**src/rtl/rr_req_arbiter.sv**
```systemverilog
// -----------------------------------------------------------------------------
// rr_req_arbiter
//
// Round-robin arbiter sharing one downstream resource among N requesters.
// Priority rotates after every ownership, so no requester starves. An optional
// hold limit ends an ownership whose request stays asserted too long.
//
// Ports
//   clk          in   1   single clock, rising edge
//   rst_n        in   1   synchronous reset, active-low
//   req          in   N   request vector, bit i = requester i
//   grant        out  N   one-hot grant, all-zero when there is no owner
//   grant_idx    out  IW  binary index of the owner; 0 when grant_valid=0
//   grant_valid  out  1   high while any grant bit is set
//   dbg_state    out  1   FSM state (0 = IDLE, 1 = GRANT)
//   dbg_ptr      out  IW  index with highest priority at the next arbitration
//
// Request/grant protocol: a requester holds its req bit high for as long as
// it wants the resource. It owns the resource in every cycle where its grant
// bit is high. Dropping req ends the ownership at the next edge. Every
// ownership is followed by exactly one cycle with grant=0. Requests seen
// while someone else owns the resource are not remembered; they are only
// looked at again in the idle cycle.
//
// Parameters
//   N         number of requesters (2..32)
//   IW        width of grant_idx, equal to $clog2(N)
//   MAX_HOLD  max consecutive grant cycles per ownership, 0 = unlimited
// -----------------------------------------------------------------------------
module rr_req_arbiter #(
    parameter int N        = 8,
    parameter int IW       = 3,
    parameter int MAX_HOLD = 16
) (
    input  logic          clk,
    input  logic          rst_n,
    input  logic [N-1:0]  req,
    output logic [N-1:0]  grant,
    output logic [IW-1:0] grant_idx,
    output logic          grant_valid,
    output logic          dbg_state,
    output logic [IW-1:0] dbg_ptr
);

    typedef enum logic {
        ST_IDLE  = 1'b0,
        ST_GRANT = 1'b1
    } state_t;

    // Hold counter must be able to represent MAX_HOLD itself.
    localparam int HW = (MAX_HOLD < 1) ? 1 : $clog2(MAX_HOLD + 1);
    localparam logic [HW-1:0] HOLD_MAX = HW'(MAX_HOLD);
    localparam logic          HOLD_EN  = (MAX_HOLD != 0);
    localparam logic [IW-1:0] LAST_IDX = IW'(N - 1);

    // -------------------------------------------------------------------------
    // State
    // -------------------------------------------------------------------------
    state_t          state_q,  state_d;
    logic [N-1:0]    grant_q,  grant_d;
    logic [IW-1:0]   idx_q,    idx_d;
    logic            valid_q,  valid_d;
    logic [IW-1:0]   ptr_q,    ptr_d;
    logic [HW-1:0]   hold_q,   hold_d;

    // -------------------------------------------------------------------------
    // Helpers
    // -------------------------------------------------------------------------

    // Index of the lowest set bit of v; 0 when v is empty.
    function automatic logic [IW-1:0] lowest_idx(input logic [N-1:0] v);
        logic [IW-1:0] r;
        r = '0;
        for (int i = N - 1; i >= 0; i--) begin
            if (v[i]) begin
                r = IW'(i);
            end
        end
        return r;
    endfunction

    // Successor modulo N; handles non-power-of-two N.
    function automatic logic [IW-1:0] next_idx(input logic [IW-1:0] i);
        logic [IW-1:0] r;
        if (i == LAST_IDX) begin
            r = '0;
        end else begin
            r = i + IW'(1);
        end
        return r;
    endfunction

    // -------------------------------------------------------------------------
    // Rotating winner search
    //
    // The search order ptr, ptr+1, ..., N-1, 0, ..., ptr-1 is split into two
    // halves: the bits at or above ptr are searched first, and only if none
    // of them is set does the lowest set bit of the whole vector win (which
    // is then necessarily below ptr).
    // -------------------------------------------------------------------------
    logic [N-1:0]  upper_mask;
    logic [N-1:0]  upper_req;
    logic [IW-1:0] win_idx;
    logic [N-1:0]  win_onehot;

    always_comb begin
        upper_mask = '0;
        for (int i = 0; i < N; i++) begin
            upper_mask[i] = (IW'(i) >= ptr_q);
        end
    end

    assign upper_req = req & upper_mask;

    always_comb begin
        win_idx = '0;
        if (|upper_req) begin
            win_idx = lowest_idx(upper_req);
        end else begin
            win_idx = lowest_idx(req);
        end
    end

    assign win_onehot = {{(N-1){1'b0}}, 1'b1} << win_idx;

    // -------------------------------------------------------------------------
    // Ownership end conditions
    // -------------------------------------------------------------------------
    logic owner_req;
    logic hold_expired;
    logic release_now;

    // The grant register is one-hot, so masking req with it picks the
    // owner's request bit without indexing by grant_idx.
    assign owner_req    = |(req & grant_q);
    assign hold_expired = HOLD_EN && (hold_q == HOLD_MAX);
    assign release_now  = !owner_req || hold_expired;

    // -------------------------------------------------------------------------
    // Next-state / next-output logic
    // -------------------------------------------------------------------------
    always_comb begin
        state_d = state_q;
        grant_d = grant_q;
        idx_d   = idx_q;
        valid_d = valid_q;
        ptr_d   = ptr_q;
        hold_d  = hold_q;

        case (state_q)
            ST_IDLE: begin
                grant_d = '0;
                idx_d   = '0;
                valid_d = 1'b0;
                if (|req) begin
                    grant_d = win_onehot;
                    idx_d   = win_idx;
                    valid_d = 1'b1;
                    hold_d  = HW'(1);
                    state_d = ST_GRANT;
                end
            end

            ST_GRANT: begin
                if (release_now) begin
                    // Release and preemption are handled identically: the
                    // owner drops to lowest priority for the next round.
                    grant_d = '0;
                    idx_d   = '0;
                    valid_d = 1'b0;
                    ptr_d   = next_idx(idx_q);
                    state_d = ST_IDLE;
                end else if (hold_q != HOLD_MAX) begin
                    // Saturates at MAX_HOLD; with no limit the value is unused.
                    hold_d = hold_q + HW'(1);
                end
            end

            default: begin
                grant_d = '0;
                idx_d   = '0;
                valid_d = 1'b0;
                state_d = ST_IDLE;
            end
        endcase
    end

    // -------------------------------------------------------------------------
    // State register
    // -------------------------------------------------------------------------
    always_ff @(posedge clk) begin
        if (!rst_n) begin
            state_q <= ST_IDLE;
            grant_q <= '0;
            idx_q   <= '0;
            valid_q <= 1'b0;
            ptr_q   <= '0;
            hold_q  <= '0;
        end else begin
            state_q <= state_d;
            grant_q <= grant_d;
            idx_q   <= idx_d;
            valid_q <= valid_d;
            ptr_q   <= ptr_d;
            hold_q  <= hold_d;
        end
    end

    // -------------------------------------------------------------------------
    // Outputs (all straight from registers)
    // -------------------------------------------------------------------------
    assign grant       = grant_q;
    assign grant_idx   = idx_q;
    assign grant_valid = valid_q;
    assign dbg_state   = state_q;
    assign dbg_ptr     = ptr_q;

endmodule

```
**config.mk**
```make
export PLATFORM = asap7
export DESIGN_NAME = rr_req_arbiter
export DESIGN_NICKNAME = d
export VERILOG_FILES = /design/src/rtl/rr_req_arbiter.sv
export SDC_FILE = /design/constraint.sdc
export NUM_CORES = 1
export LEC_CHECK = 0
export BUFFER_PORTS_ARGS = -buffer_cell BUFx4_ASAP7_75t_R
export CAP_MARGIN = 25
export CORE_MARGIN = 2.5
export CORE_UTILIZATION = 45
export CORNER = TC
export CTS_CLUSTER_DIAMETER = 30
export DETAILED_ROUTE_END_ITERATION = 8
export HOLD_SLACK_MARGIN = 3.0
export PLACE_DENSITY_LB_ADDON = 0.2
export SLEW_MARGIN = 20
export SYNTH_ARGS = -nofsm -noshare
export SYNTH_HDL_FRONTEND = slang
export SYNTH_SLANG_ARGS = --single-unit
```
**constraint.sdc**
```tcl
# times in ps, capacitances in fF
create_clock -name clk -period 270 [get_ports clk]
set_input_delay 54 -clock clk [delete_from_list [all_inputs] [get_ports clk]]
set_output_delay 54 -clock clk [all_outputs]
set_load 0.5 [all_outputs]
```
Word level (Yosys, flattened, before mapping)
Index checks and enable logic that the tools add are counted.

storage, ports and cells
  word-level logic and storage cells = 66
  register bits after elaboration = 21

operators by class
  bitwise operators = 3
  multiplexer cells = 33
  reductions and logical operators = 7
  equal/unequal tests = 7
  shift-type cells = 1
  $lt $le $gt $ge = 7
  $add $sub $neg = 2

operator list
  kind                 number
  $mux 3               20
  $reduce_or 8->1      3
  $and 8x8->8          2
  $mux 8               2
  $pmux 8 s2           1
  $mux 5               3
  $pmux 5 s2           1
  $ge 3x3->1 const A   3
  $shl 1x3->8 const A  1
  $ge 1x3->1 const A   2
  $ge 2x3->1 const A   2
  $pmux 3 s2           1
  $add 5x1->5 const B  1
  $eq 5x5->1 const B   1
  $ne 5x5->1 const B   1
  $ne 2x1->1 const B   2
  $ne 2x2->1 const B   2
  $pmux 1 s2           2
  $add 3x1->3 const B  1
  $eq 3x3->1 const B   1
  $mux 1               3
  $reduce_and 3->1     1
  $reduce_and 2->1     1
  $logic_not 1->1      1
  2 further kinds      2

Longest topological paths before layout
Gate-level depths: netlist of the first run.

  word-level depth = 14
  mapped depth = 7
  gate-level depth less buffers = 6

Worst setup path before layout of the first run
No wires, ideal clock.

  path type = input-to-reg
  from = input port req[6]
  to = register hold_q[4]
  arrival time = 263.4 ps
  setup slack = -13.5 ps
  buffers on the path = 1
  stages on the path = 7
  path through = BUFx3 OR4x1 OR4x1 NAND2x1 OA31x2 OR3x1 AND3x2

on the way
  word-level cells in the longest chain between the ends = 6

ends and longest elaborated chain
  element                       RTL line  text
  start, declared               37        input logic [N-1:0] req,
  $and 8x8->8                   135       assign owner_req = |(req & grant_q);
  $reduce_or 8->1               135
  $logic_not 1->1               137       assign release_now = !owner_req || hold_expired;
  $logic_or 1x1->1              137
  $ne 2x2->1 (no line)          -
  $reduce_and 3->1 (no line) *  -
  end signal, assigned          205       hold_q <= hold_d;
  end, declared                 64        logic [HW-1:0] hold_q, hold_d;

Every way passes the cells marked *; elsewhere a longest branch is shown, timed or not.
A chain may end at the register's enable or synchronous reset.

Final worst setup path of the first run
  from = register ptr_q[2], in the netlist dbg_ptr[2]
  to = register grant_q[3], in the netlist grant[3]

on the way
  word-level cells in the longest chain between the ends = 13

ends and longest elaborated chain
  element                 RTL line  text
  start, declared         63        logic [IW-1:0] ptr_q, ptr_d;
  start signal, assigned  204       ptr_q <= ptr_d;
  $ge 3x3->1              109       upper_mask[i] = (IW'(i) >= ptr_q);
  $and 8x8->8 *           113       assign upper_req = req & upper_mask;
  $mux 3 (7 in a row)     75        if (v[i]) begin
  $mux 3 *                117       if (|upper_req) begin
  $shl 1x3->8 *           124       assign win_onehot = {{(N-1){1'b0}}, 1'b1} << win_idx;
  $mux 8 *                155       if (|req) begin
  $pmux 8 s2 *            150       case (state_q)
  end signal, assigned    201       grant_q <= grant_d;
  end, declared           60        logic [N-1:0] grant_q, grant_d;

Marked as above.

==> impl_results.md, run 1 <==
- GRT Total Usage: 0.04255
- Nets: 218
- Worst hold path depth: 2
- Final Hold Vio Count: 0
- Seq/Total Area, Yosys: 0.3134
- Buffers on Ports: 25
- DR DRC count: 0
- DRT Wirelength: 472 um
- Pin count of the biggest net entering global routing: 22
- Worst Skew: 4.720 ps
- Setup TNS: -18.92 ps
- Fmax: 3616 MHz
- TritonCTS Sinks: 21
- Routed wire length per instance: 1.866 um
- Worst r2r path cells: 7
- Global-route wire length before repair: 764 um
- Share of cells above drive strength 1: 0.4300
- Crit path kind: reg2reg
- Worst-Margin Slew: 58.14 ps
- Placer Congestion: 0.5286
- CTS Buf Count: 3
- Buf/Inv on CP: 1
- Syn avg cell area: 0.1191 um^2
- Setup WS pre-CTS: -16.25 ps
- Worst slew margin: 0.8183
- CP Max Fanout: 7
- Post-synthesis sequential element count: 21
- Worst Path Arrival: 314 ps
- Syn Nets: 174
- Post-Synthesis Cells: 164
- Inserted Diodes: 0
- Post-Syn Area: 19.54 um^2
- Leak: 24.39 nW
- I/O pin count: 26
- Final Cycle Share: 1.024
- Initial DRC Count: 43
- TritonRoute pass-1 iters: 2
- Initial Util: 0.4815
- Reg-to-reg slack, setup: -7 ps
- Worst-Skew Late Latency: 49 ps
- CTS Buffer Depth: 2
- Dpl hpwl: 386.7 um
- Hold Path Sink: grant_idx[2]
- Final core occ: 0.6295
- Failing checks: setup timing
- Synth warn: 1
- Reg clk slew, reported paths: 41 ps
- DIE AREA: 134.3 um^2
- RSZ-0062 raised after global routing: yes
- Die height: 11.59 um
- Hold slack: 39.11 ps
- Number of global-route vias before repair: 1603
- Total grt overflow: 0
- Number of distinct library cells after synthesis: 32
- Routed Antenna Nets: 0
- Final Total Pwr: 0.2987 mW
- Die Width: 11.59 um
- Pwr Density: 11690 nW/um^2
- Final setup violation count: 6
- CP required: 307 ps
- Outcome: finished, violations left
- Htree depth: 1
- Root Buffer: BUFx2
- CP max stage delay: 68 ps
- Slew Viols, Final: 0
- CORE AREA: 40.58 um^2
- Worst Hold Class: in2reg
- Setup slack after layout: -6.522 ps
- CP Launch Type: flip-flop
- CTS tree: built
- CP Cell Sequence: BUFx6f > OR4x1 > AO22x1 > OA21x2 > NOR2x1 > AND3x1 > AO32x1
- Worst r2r src: dbg_ptr[2]
- Top cell family by delay on the critical path: simple AND/OR/NAND/NOR gates
- Synth-to-layout area growth: 30.75%
- Via density: 6.688
- FFs w/ async S/R, synth: 0
- # rows: 23
- Via count: 1692
- Hold Crit Start: rst_n
- Ys flop type: DFFHQNx1
- Setup crit end kind: flip-flop
- Min Tclk post-route: 276.5 ps
- Max cap viols: 0
- Worst IR Drop VDD: 4.251 mV
- RR Endpoint: grant[3]
- Slowest CP cell: DFFHQNx1
-- cells in the final DEF, fill, tap and decap left out, drive strengths merged --
master,instances
AND4,5
NAND2,10
OR4,4
XOR2,1
OR2,4
AND2,12
AO22,5
OAI22,1
OAI21,3
AO221,2
OR3,6
AO21,10
OA31,1
AOI221,1
OA21,4
AO32,11
AND3,6
NOR2,4
INV,25
XNOR2,1
OA22,1
AOI22,4
BUF,54
AOI21,2
MAJ,1
AND5,1
OA211,7
DFFHQN,21
-- worst max-delay path by stage --
stage,slack [ps],depth (start not counted),startpoint,to
floorplan,-8,7,req[5],hold_q[4]
global placement,-15,7,req[5],hold_q[4]
detailed placement,-16,7,req[5],hold_q[4]
CTS,-6,7,dbg_ptr[2],grant[3]
global route,-11,7,dbg_ptr[2],grant[3]
finish,-7,7,dbg_ptr[2],grant[3]
-- metrics by stage --
stage	cells	cell area [um^2]
after floorplan	164	19.86
after global placement	248	24.73
after detailed placement	248	24.73
after CTS	252	25.38
after global routing	253	25.54
final	253	25.54
-- cell families (layout without fill, tap and decap cells) --
kind of cell,count (synthesis),after routing,share of synthesized area
buffers and inverters,36,79,0.1030
adders and majority gates,1,1,0.006716
AOI/OAI and AO/OA,52,52,0.3179
DFF,21,21,0.3134
and+or+nand+nor,52,52,0.2425
xor gates and xnor gates,2,2,0.01642
-- registers in the layout, indices dropped and copies added (netlist names) --
name         flops
dbg_ptr          3
grant_valid      1
grant_idx        3
hold_q           5
dbg_state        1
grant            8
-- layer usage --
metal | GRT usage | vias up | wire length (um)
M3 | 0.08642 | 107 | 235
M6 | 0 | 0 | 0
M5 | 0.009351 | 0 | 19
M4 | 0.02572 | 21 | 54
M2 | 0.08493 | 890 | 163
M1 | - | 674 | -
M7 | 0 | - | 0
-- synth_stat cells (5+ instances only) --
cell type	number	share of area
AND2x2	12	0.054
AO22x1	5	0.034
AO32x1	11	0.066
NAND2x1	10	0.045
OA211x2	7	0.042
BUFx2	7	0.026
OR3x1	5	0.022
AND4x1	5	0.026
AO21x1	10	0.045
INVx1	25	0.056
AND3x1	5	0.022
DFFHQNx1	21	0.31
-- worst reg2reg max path: cells and delay by family, from the launching register on --
family	cells	stage delay [ps]
buffers and inverters	1	27
AOI/OAI and AO/OA	3	83
DFF	1	68
and+or+nand+nor	3	88
-- repair_timing --
action	4_1_cts	5_1_grt
resized for setup	0	2
setup buffers	0	1
endpoints found under the setup margin	8	9
hold buffers	0	0
hold endpoints to repair	0	0
pin swaps	1	0
-- power breakdown --
part           leakage [nW]  internal [mW]  switching, mW
clock network         0.921         0.0481         0.0308
registers              4.67          0.103        0.00637
logic                  18.8         0.0601         0.0502
-- layout make-up --
| class | count | area [um^2] |
|---|---|---|
| clock buffer | 4 | 0.6561 |
| tap | 46 | 1.341 |
| inverter | 25 | 1.094 |
| timing repair buffer | 50 | 4.855 |
| multi-input combinational | 107 | 11.47 |
| sequential | 21 | 6.124 |
| fill | 239 | 15.03 |
No activity file was read; power rests on OpenSTA's default activity.
==> inputs of run 2 (changes only) <==
--- a/config.mk
+++ b/config.mk
@@ -5,6 +5,7 @@
 export SDC_FILE = /design/constraint.sdc
 export NUM_CORES = 1
 export LEC_CHECK = 0
+export ABC_AREA = 1
 export BUFFER_PORTS_ARGS = -buffer_cell BUFx4_ASAP7_75t_R
 export CAP_MARGIN = 25
 export CORE_MARGIN = 2.5
==> impl_results.md, run 2 <==
- CP Max Fanout: 10 (+3)
- Reg-to-reg slack, setup: -0.02 ps (+7 ps)
- Ys flop type: DFFHQNx1
- Worst-Skew Late Latency: 47 ps (-2 ps)
- CTS Buffer Depth: 2 (unchanged)
- GRT Total Usage: 0.04007 (-0.002475)
- Routed Antenna Nets: 0 (unchanged)
- Post-Synthesis Cells: 219 (+34%)
- RR Endpoint: grant[6]
- Worst-Margin Slew: 72.13 ps (+13.99 ps)
- Commonest non-fill, non-tap cell in the layout: NAND2x1
- Worst r2r src: dbg_ptr[2]
- Post-Syn Area: 25.31 um^2 (+30%)
- Crit path kind: reg2reg
- Leak: 28.36 nW (+16%)
- Hold Path Sink: dbg_ptr[1]
- Final Total Pwr: 0.3028 mW (+1.4%)
- Initial DRC Count: 64 (+49%)
- Setup crit end kind: flip-flop
- Post-synthesis sequential element count: 21 (unchanged)
- Worst Hold Class: in2reg
- DIE AREA: 156.2 um^2 (+16%)
- FFs w/ async S/R, synth: 0 (unchanged)
- RSZ-0062 raised after global routing: yes
- Pin count of the biggest net entering global routing: 12 (-45%)
- Synth-to-layout area growth: 25.40%
- Worst Path Arrival: 303 ps (-11 ps)
- Number of global-route vias before repair: 1715 (+7.0%)
- Setup slack after layout: -0.01579 ps (+6.507 ps)
- Worst IR Drop VDD: 2.327 mV (-45%)
- Hold buffer count at cts: 0 (unchanged)
- CTS tree: built
- # rows: 27 (+17%)
- Number of distinct library cells after synthesis: 27 (-16%)
- Placer Congestion: 0.5331 (+0.85%)
- Fmax: 3703 MHz (+2.4%)
- Final Hold Vio Count: 0 (unchanged)
- Die Width: 12.50 um (+7.9%)
- Worst hold path depth: 3 (+1)
- CP Launch Type: flip-flop
- Via density: 5.702 (-15%)
- Global-route wire length before repair: 810 um (+6.0%)
- Synth warn: 1 (unchanged)
- Hold slack: 31.07 ps (-8.043 ps)
- Largest cells by area after synthesis: DFFHQNx1, NAND2x1, AOI21x1
- Slew Viols, Final: 0 (unchanged)
- Buffers on Ports: 25 (unchanged)
- Syn avg cell area: 0.1156 um^2 (-3.0%)
- Total grt overflow: 0 (unchanged)
- Reg clk slew, reported paths: 37 ps (-3 ps)
- Inserted Diodes: 0 (unchanged)
- Via count: 1853 (+9.5%)
- CORE AREA: 54.33 um^2 (+34%)
- I/O pin count: 26 (unchanged)
- Synth top cells by count: NAND2x1, AOI21x1, INVx1
- Initial Util: 0.4659 (-0.01557)
- Htree depth: 1 (unchanged)
- Syn Nets: 229 (+32%)
- Final setup violation count: 1 (-5)
- Outcome: finished, violations left
- CTS Buf Count: 3 (unchanged)
- M3 WL post-DR: 237 um (+0.85%)
- TritonRoute pass-1 iters: 2 (unchanged)
- Final Cycle Share: 1.000 (-0.02410)
- Nets: 282 (+29%)
- CP required: 303 ps (-4 ps)
- Grt M2 use: 0.09175 (+0.006817)
- WL M2: 199 um (+22%)
- Dpl hpwl: 427.5 um (+11%)
- Share of cells above drive strength 1: 0.3690 (-0.06095)
- Pwr Density: 9540 nW/um^2 (-18%)
- DR DRC count: 0 (unchanged)
- Final core occ: 0.5843 (-0.04526)
- Root Buffer: BUFx2
- Worst r2r path cells: 11 (+4)
- Routed M4 length: 34 um (-37%)
- Min Tclk post-route: 270.0 ps (-6.507 ps)
- Cell accounting for the most synthesized area: DFFHQNx1
- Routed wire length per instance: 1.498 um (-20%)
- Worst Skew: 4.233 ps (-0.4866 ps)
- Max FFs per register: 8 (unchanged)
- Count leader, synth: NAND2x1
- Die height: 12.50 um (+7.9%)
- Most frequent cells in the layout: NAND2x1, INVx1, AOI21x1
- Worst slew margin: 0.7746 (-0.04371)
- TritonCTS Sinks: 21 (unchanged)
- Busiest metal layer after global routing: M2
- Hold Crit Start: rst_n
- Max cap viols: 0 (unchanged)
- DRT Wirelength: 487 um (+3.2%)
- Failing checks: setup timing
- Grt M4 use: 0.01251 (-0.01321)
- Share of the synthesized area in the top cell type: 0.2419 (-0.07150)
- Seq/Total Area, Yosys: 0.2419 (-0.07150)
- Grt M3 use: 0.07969 (-0.006728)
## run 2: cell types whose count changed after synthesis, sizes merged, moves of 6 or more
cell	before	now
OA211	7	0
NAND3	0	7
OAI21	3	17
OR3	6	0
AND2	12	5
AOI21	2	27
NAND2	10	41
NOR2	4	27
INV	25	42
AO32	11	0
## run 2: final cells by class
type | count | area [um^2]
Clock buffer | 4 | 0.2916
Inverter | 42 | 2.114
Fill cell | 320 | 22.58
Multi-Input combinational cell | 150 | 16.32
Timing Repair Buffer | 54 | 5.322
Sequential cell | 21 | 6.124
Tap cell | 54 | 1.575
## run 2: worst max path at each step
stage,startpoint,end,slack [ps]
CTS,dbg_ptr[2],grant[4],0.6
floorplan,dbg_ptr[2],grant_idx[2],0.2
global route,dbg_ptr[2],grant[6],-12
finish,dbg_ptr[2],grant[6],-0.02
detailed placement,req[0],grant_idx[2],2
global placement,req[0],grant_idx[2],3
## run 2: kinds of logic after synthesis
family / synth area share
buf+inv: 0.1238
simple gates: 0.3543
xor+xnor: 0.01267
compound gates: 0.2673
flops: 0.2419
## run 2: power by group
| part | internal [mW] | leakage (nW) | total [mW] | switching (mW) |
|---|---|---|---|---|
| Combinational | 0.0665 | 23.4 | 0.150 | 0.0832 |
| Sequential | 0.103 | 4.68 | 0.110 | 0.00630 |
| Clock | 0.0152 | 0.273 | 0.0435 | 0.0283 |
| Total | 0.185 | 28.4 | 0.303 | 0.118 |
## run 2: routing by layer
layer	part of all wire	vias up
M6	0	0
M2	0.41	987
M4	0.070	17
M5	0.033	0
M1	-	791
M3	0.49	58
M7	0	-
## run 2: repair_timing
item | CTS | global route
gates cloned | 0 | 0
setup buffers | 1 | 1
resized for setup | 0 | 4
setup endpoints to repair | 1 | 11
## run 2: worst max-delay path: stages, from the launching register on
cell	delay, ps
DFFHQNx1	60
BUFx6f	27
AOI21x1	16
OAI21x1	26
INVx3	15
NAND2x2	19
NOR2x2	16
INVx3	11
NOR2x2	11
NOR2x2	22
NAND3x1	15
AOI21x1	14
## run 2: per-stage QoR
| stage | setup slack (ps) | TNS, ps | area, um^2 | cells |
|---|---|---|---|---|
| after global routing | -12.36 | -75.41 | 31.74 | 325 |
| final | -0.01579 | -0.01579 | 31.74 | 325 |
| after CTS | 0.5971 | 0 | 31.39 | 324 |
| after floorplan | 0.2441 | 0 | 25.31 | 219 |
| after detailed placement | 1.614 | 0 | 31.01 | 319 |
| after global placement | 3.062 | 0 | 31.01 | 319 |
==> inputs of run 3 (changes only) <==
--- a/config.mk
+++ b/config.mk
@@ -5,11 +5,11 @@
 export SDC_FILE = /design/constraint.sdc
 export NUM_CORES = 1
 export LEC_CHECK = 0
-export ABC_AREA = 1
+export ABC_AREA = 0
 export BUFFER_PORTS_ARGS = -buffer_cell BUFx4_ASAP7_75t_R
 export CAP_MARGIN = 25
 export CORE_MARGIN = 2.5
-export CORE_UTILIZATION = 45
+export CORE_UTILIZATION = 51
 export CORNER = TC
 export CTS_CLUSTER_DIAMETER = 30
 export DETAILED_ROUTE_END_ITERATION = 8
==> impl_results.md, run 3 (same netlist as run 1, synthesis figures left out) <==
- CTS Buf Count: 3 (unchanged)
- Sequential Power Share: 0.406 (+0.044)
- Routed wire length per instance: 1.810 um (+21%)
- Min Tclk post-route: 271.8 ps (+1.797 ps)
- Pwr Density: 10910 nW/um^2 (+14%)
- TritonRoute pass-1 iters: 4 (+2)
- Worst hold path depth: 2 (-1)
- Root Buffer: BUFx2
- DRT Wirelength: 449 um (-7.8%)
- Via count: 1678 (-9.4%)
- Fmax: 3679 MHz (-0.66%)
- Buffers on Ports: 25 (unchanged)
- Reg clk slew, reported paths: 39 ps (+2 ps)
- Switching Share: 0.3073 (-0.08176)
- Synth-to-layout area growth: 27.61%
- Max FFs per register: 8 (unchanged)
- DIE AREA: 125.2 um^2 (-20%)
- Nets: 215 (-24%)
- Worst r2r path cells: 7 (-4)
- Inserted Diodes: 0 (unchanged)
- CP Launch Type: flip-flop
- RR Endpoint: grant[0]
- Leak: 23.58 nW (-17%)
- Routed Antenna Nets: 0 (unchanged)
- Clock share of power: 0.202 (+0.058)
- I/O pin count: 26 (unchanged)
- Worst r2r src: dbg_ptr[2]
- Worst Path Arrival: 308 ps (+5 ps)
- Initial DRC Count: 50 (-22%)
- Outcome: finished, violations left
- Reg-to-reg slack, setup: -2 ps (-2 ps)
- Pin count of the biggest net entering global routing: 22 (+10)
- Hold Path Sink: grant_valid
- CTS Buffer Depth: 2 (unchanged)
- Die height: 11.19 um (-10%)
- Final Cycle Share: 1.007 (+0.006656)
- Share of cells above drive strength 1: 0.4216 (+0.05256)
- RSZ-0062 raised after global routing: yes
- Worst-Skew Late Latency: 49 ps (+2 ps)
- Setup WS pre-CTS: -17.54 ps (-19.16 ps)
- Combinational Power Share: 0.392 (-0.102)
- Worst IR Drop VDD: 3.177 mV (+37%)
- Setup crit end kind: flip-flop
- Failing checks: setup timing
- Placer Congestion: 0.5280 (-0.96%)
- Via density: 6.766 (+19%)
- CP required: 307 ps (+4 ps)
- Setup TNS: -5.675 ps (-5.659 ps)
- # rows: 22 (-19%)
- CORE AREA: 36.25 um^2 (-33%)
- Hold Crit Start: rst_n
- NetSw: 0.08361 mW (-29%)
- Internal: 0.1885 mW (+1.9%)
- TritonCTS Sinks: 21 (unchanged)
- Final Hold Vio Count: 0 (unchanged)
- Worst Hold Class: in2reg
- Worst slew margin: 0.8009 (+0.02628)
- Max cap viols: 0 (unchanged)
- Area of the multi-input gates: 11.42 um^2 (-30%)
- CTS tree: built
- GRT Total Usage: 0.04321 (+0.003141)
- Hold buffer count at cts: 0 (unchanged)
- Number of global-route vias before repair: 1536 (-10%)
- Global-route wire length before repair: 714 um (-12%)
- Slew Viols, Final: 0 (unchanged)
- Fill cell count: 191 (-40%)
- DR DRC count: 0 (unchanged)
- Register area: 6.124 um^2 (unchanged)
- Worst-Margin Slew: 63.72 ps (-8.408 ps)
- Initial Util: 0.5390 (+0.07309)
- Htree depth: 1 (unchanged)
- Setup slack after layout: -1.813 ps (-1.797 ps)
- Worst Skew: 6.358 ps (+2.125 ps)
- Die Width: 11.19 um (-10%)
- Total grt overflow: 0 (unchanged)
- Crit path kind: reg2reg
- Dpl hpwl: 363.1 um (-15%)
- Final setup violation count: 6 (+5)
- CP Max Fanout: 8 (-2)
- Most frequent cells in the layout: INVx1, BUFx4, DFFHQNx1
==> run 3: routing by layer <==
layer / vias up / track usage / wire length (um)
M1: 668 / - / -
M2: 898 / 0.08506 / 155
M3: 95 / 0.08763 / 221
M4: 17 / 0.02681 / 53
M5: 0 / 0.009901 / 18
M6: 0 / 0 / 0
M7: - / 0 / 0
==> run 3: area by class of cell <==
type,instances,share of cell area
multi-input combinational,107,0.4579
timing repair buffer,47,0.1842
tap,44,0.05146
sequential,21,0.2456
clock buffer,4,0.01696
inverter,25,0.04386
==> run 3: stage by stage <==
stage	area [um^2]	util	total power, mW	std cells	hold slack, ps
after detailed placement	24.23	0.6685	0.2177	241	71.26
after floorplan	19.86	-	0.1845	164	68.46
after CTS	24.83	0.6850	0.2708	247	42.91
after global routing	24.93	0.6879	0.2805	248	42.49
after global placement	24.23	0.6685	0.2164	241	69.57
final	24.93	0.6879	0.2721	248	44.13
==> run 3: how the worst max path moves through the flow <==
stage | startpoint | endpoint | depth (start not counted)
3_5_place_dp | req[5] | hold_q[4] | 7
4_1_cts | dbg_ptr[2] | grant[0] | 7
3_3_place_gp | req[5] | hold_q[4] | 7
2_1_floorplan | req[5] | hold_q[4] | 7
6_report | dbg_ptr[2] | grant[0] | 7
5_1_grt | dbg_ptr[2] | grant[1] | 7
==> run 3: critical path, cell delays in order (launching register included) <==
cell and delay, ps:
DFFHQNx1 66, BUFx6f 27, OR4x1 45, AO22x1 30, OA21x2 27, NOR2x1 14, AND3x1 28, AO32x1 25
==> run 3: power groups by stage <==
stage	Clock (mW)	Combinational [mW]	Sequential, mW
after global routing	0.0581	0.112	0.111
after floorplan	0	0.0734	0.111
after detailed placement	0	0.103	0.115
after global placement	0	0.102	0.115
final	0.0550	0.107	0.110
after CTS	0.0550	0.105	0.111
==> run 3: repair_timing <==
action | CTS | global route
setup buffers | 2 | 1
endpoints found under the setup margin | 8 | 9
gates resized for setup | 0 | 1
pin swaps | 1 | 3
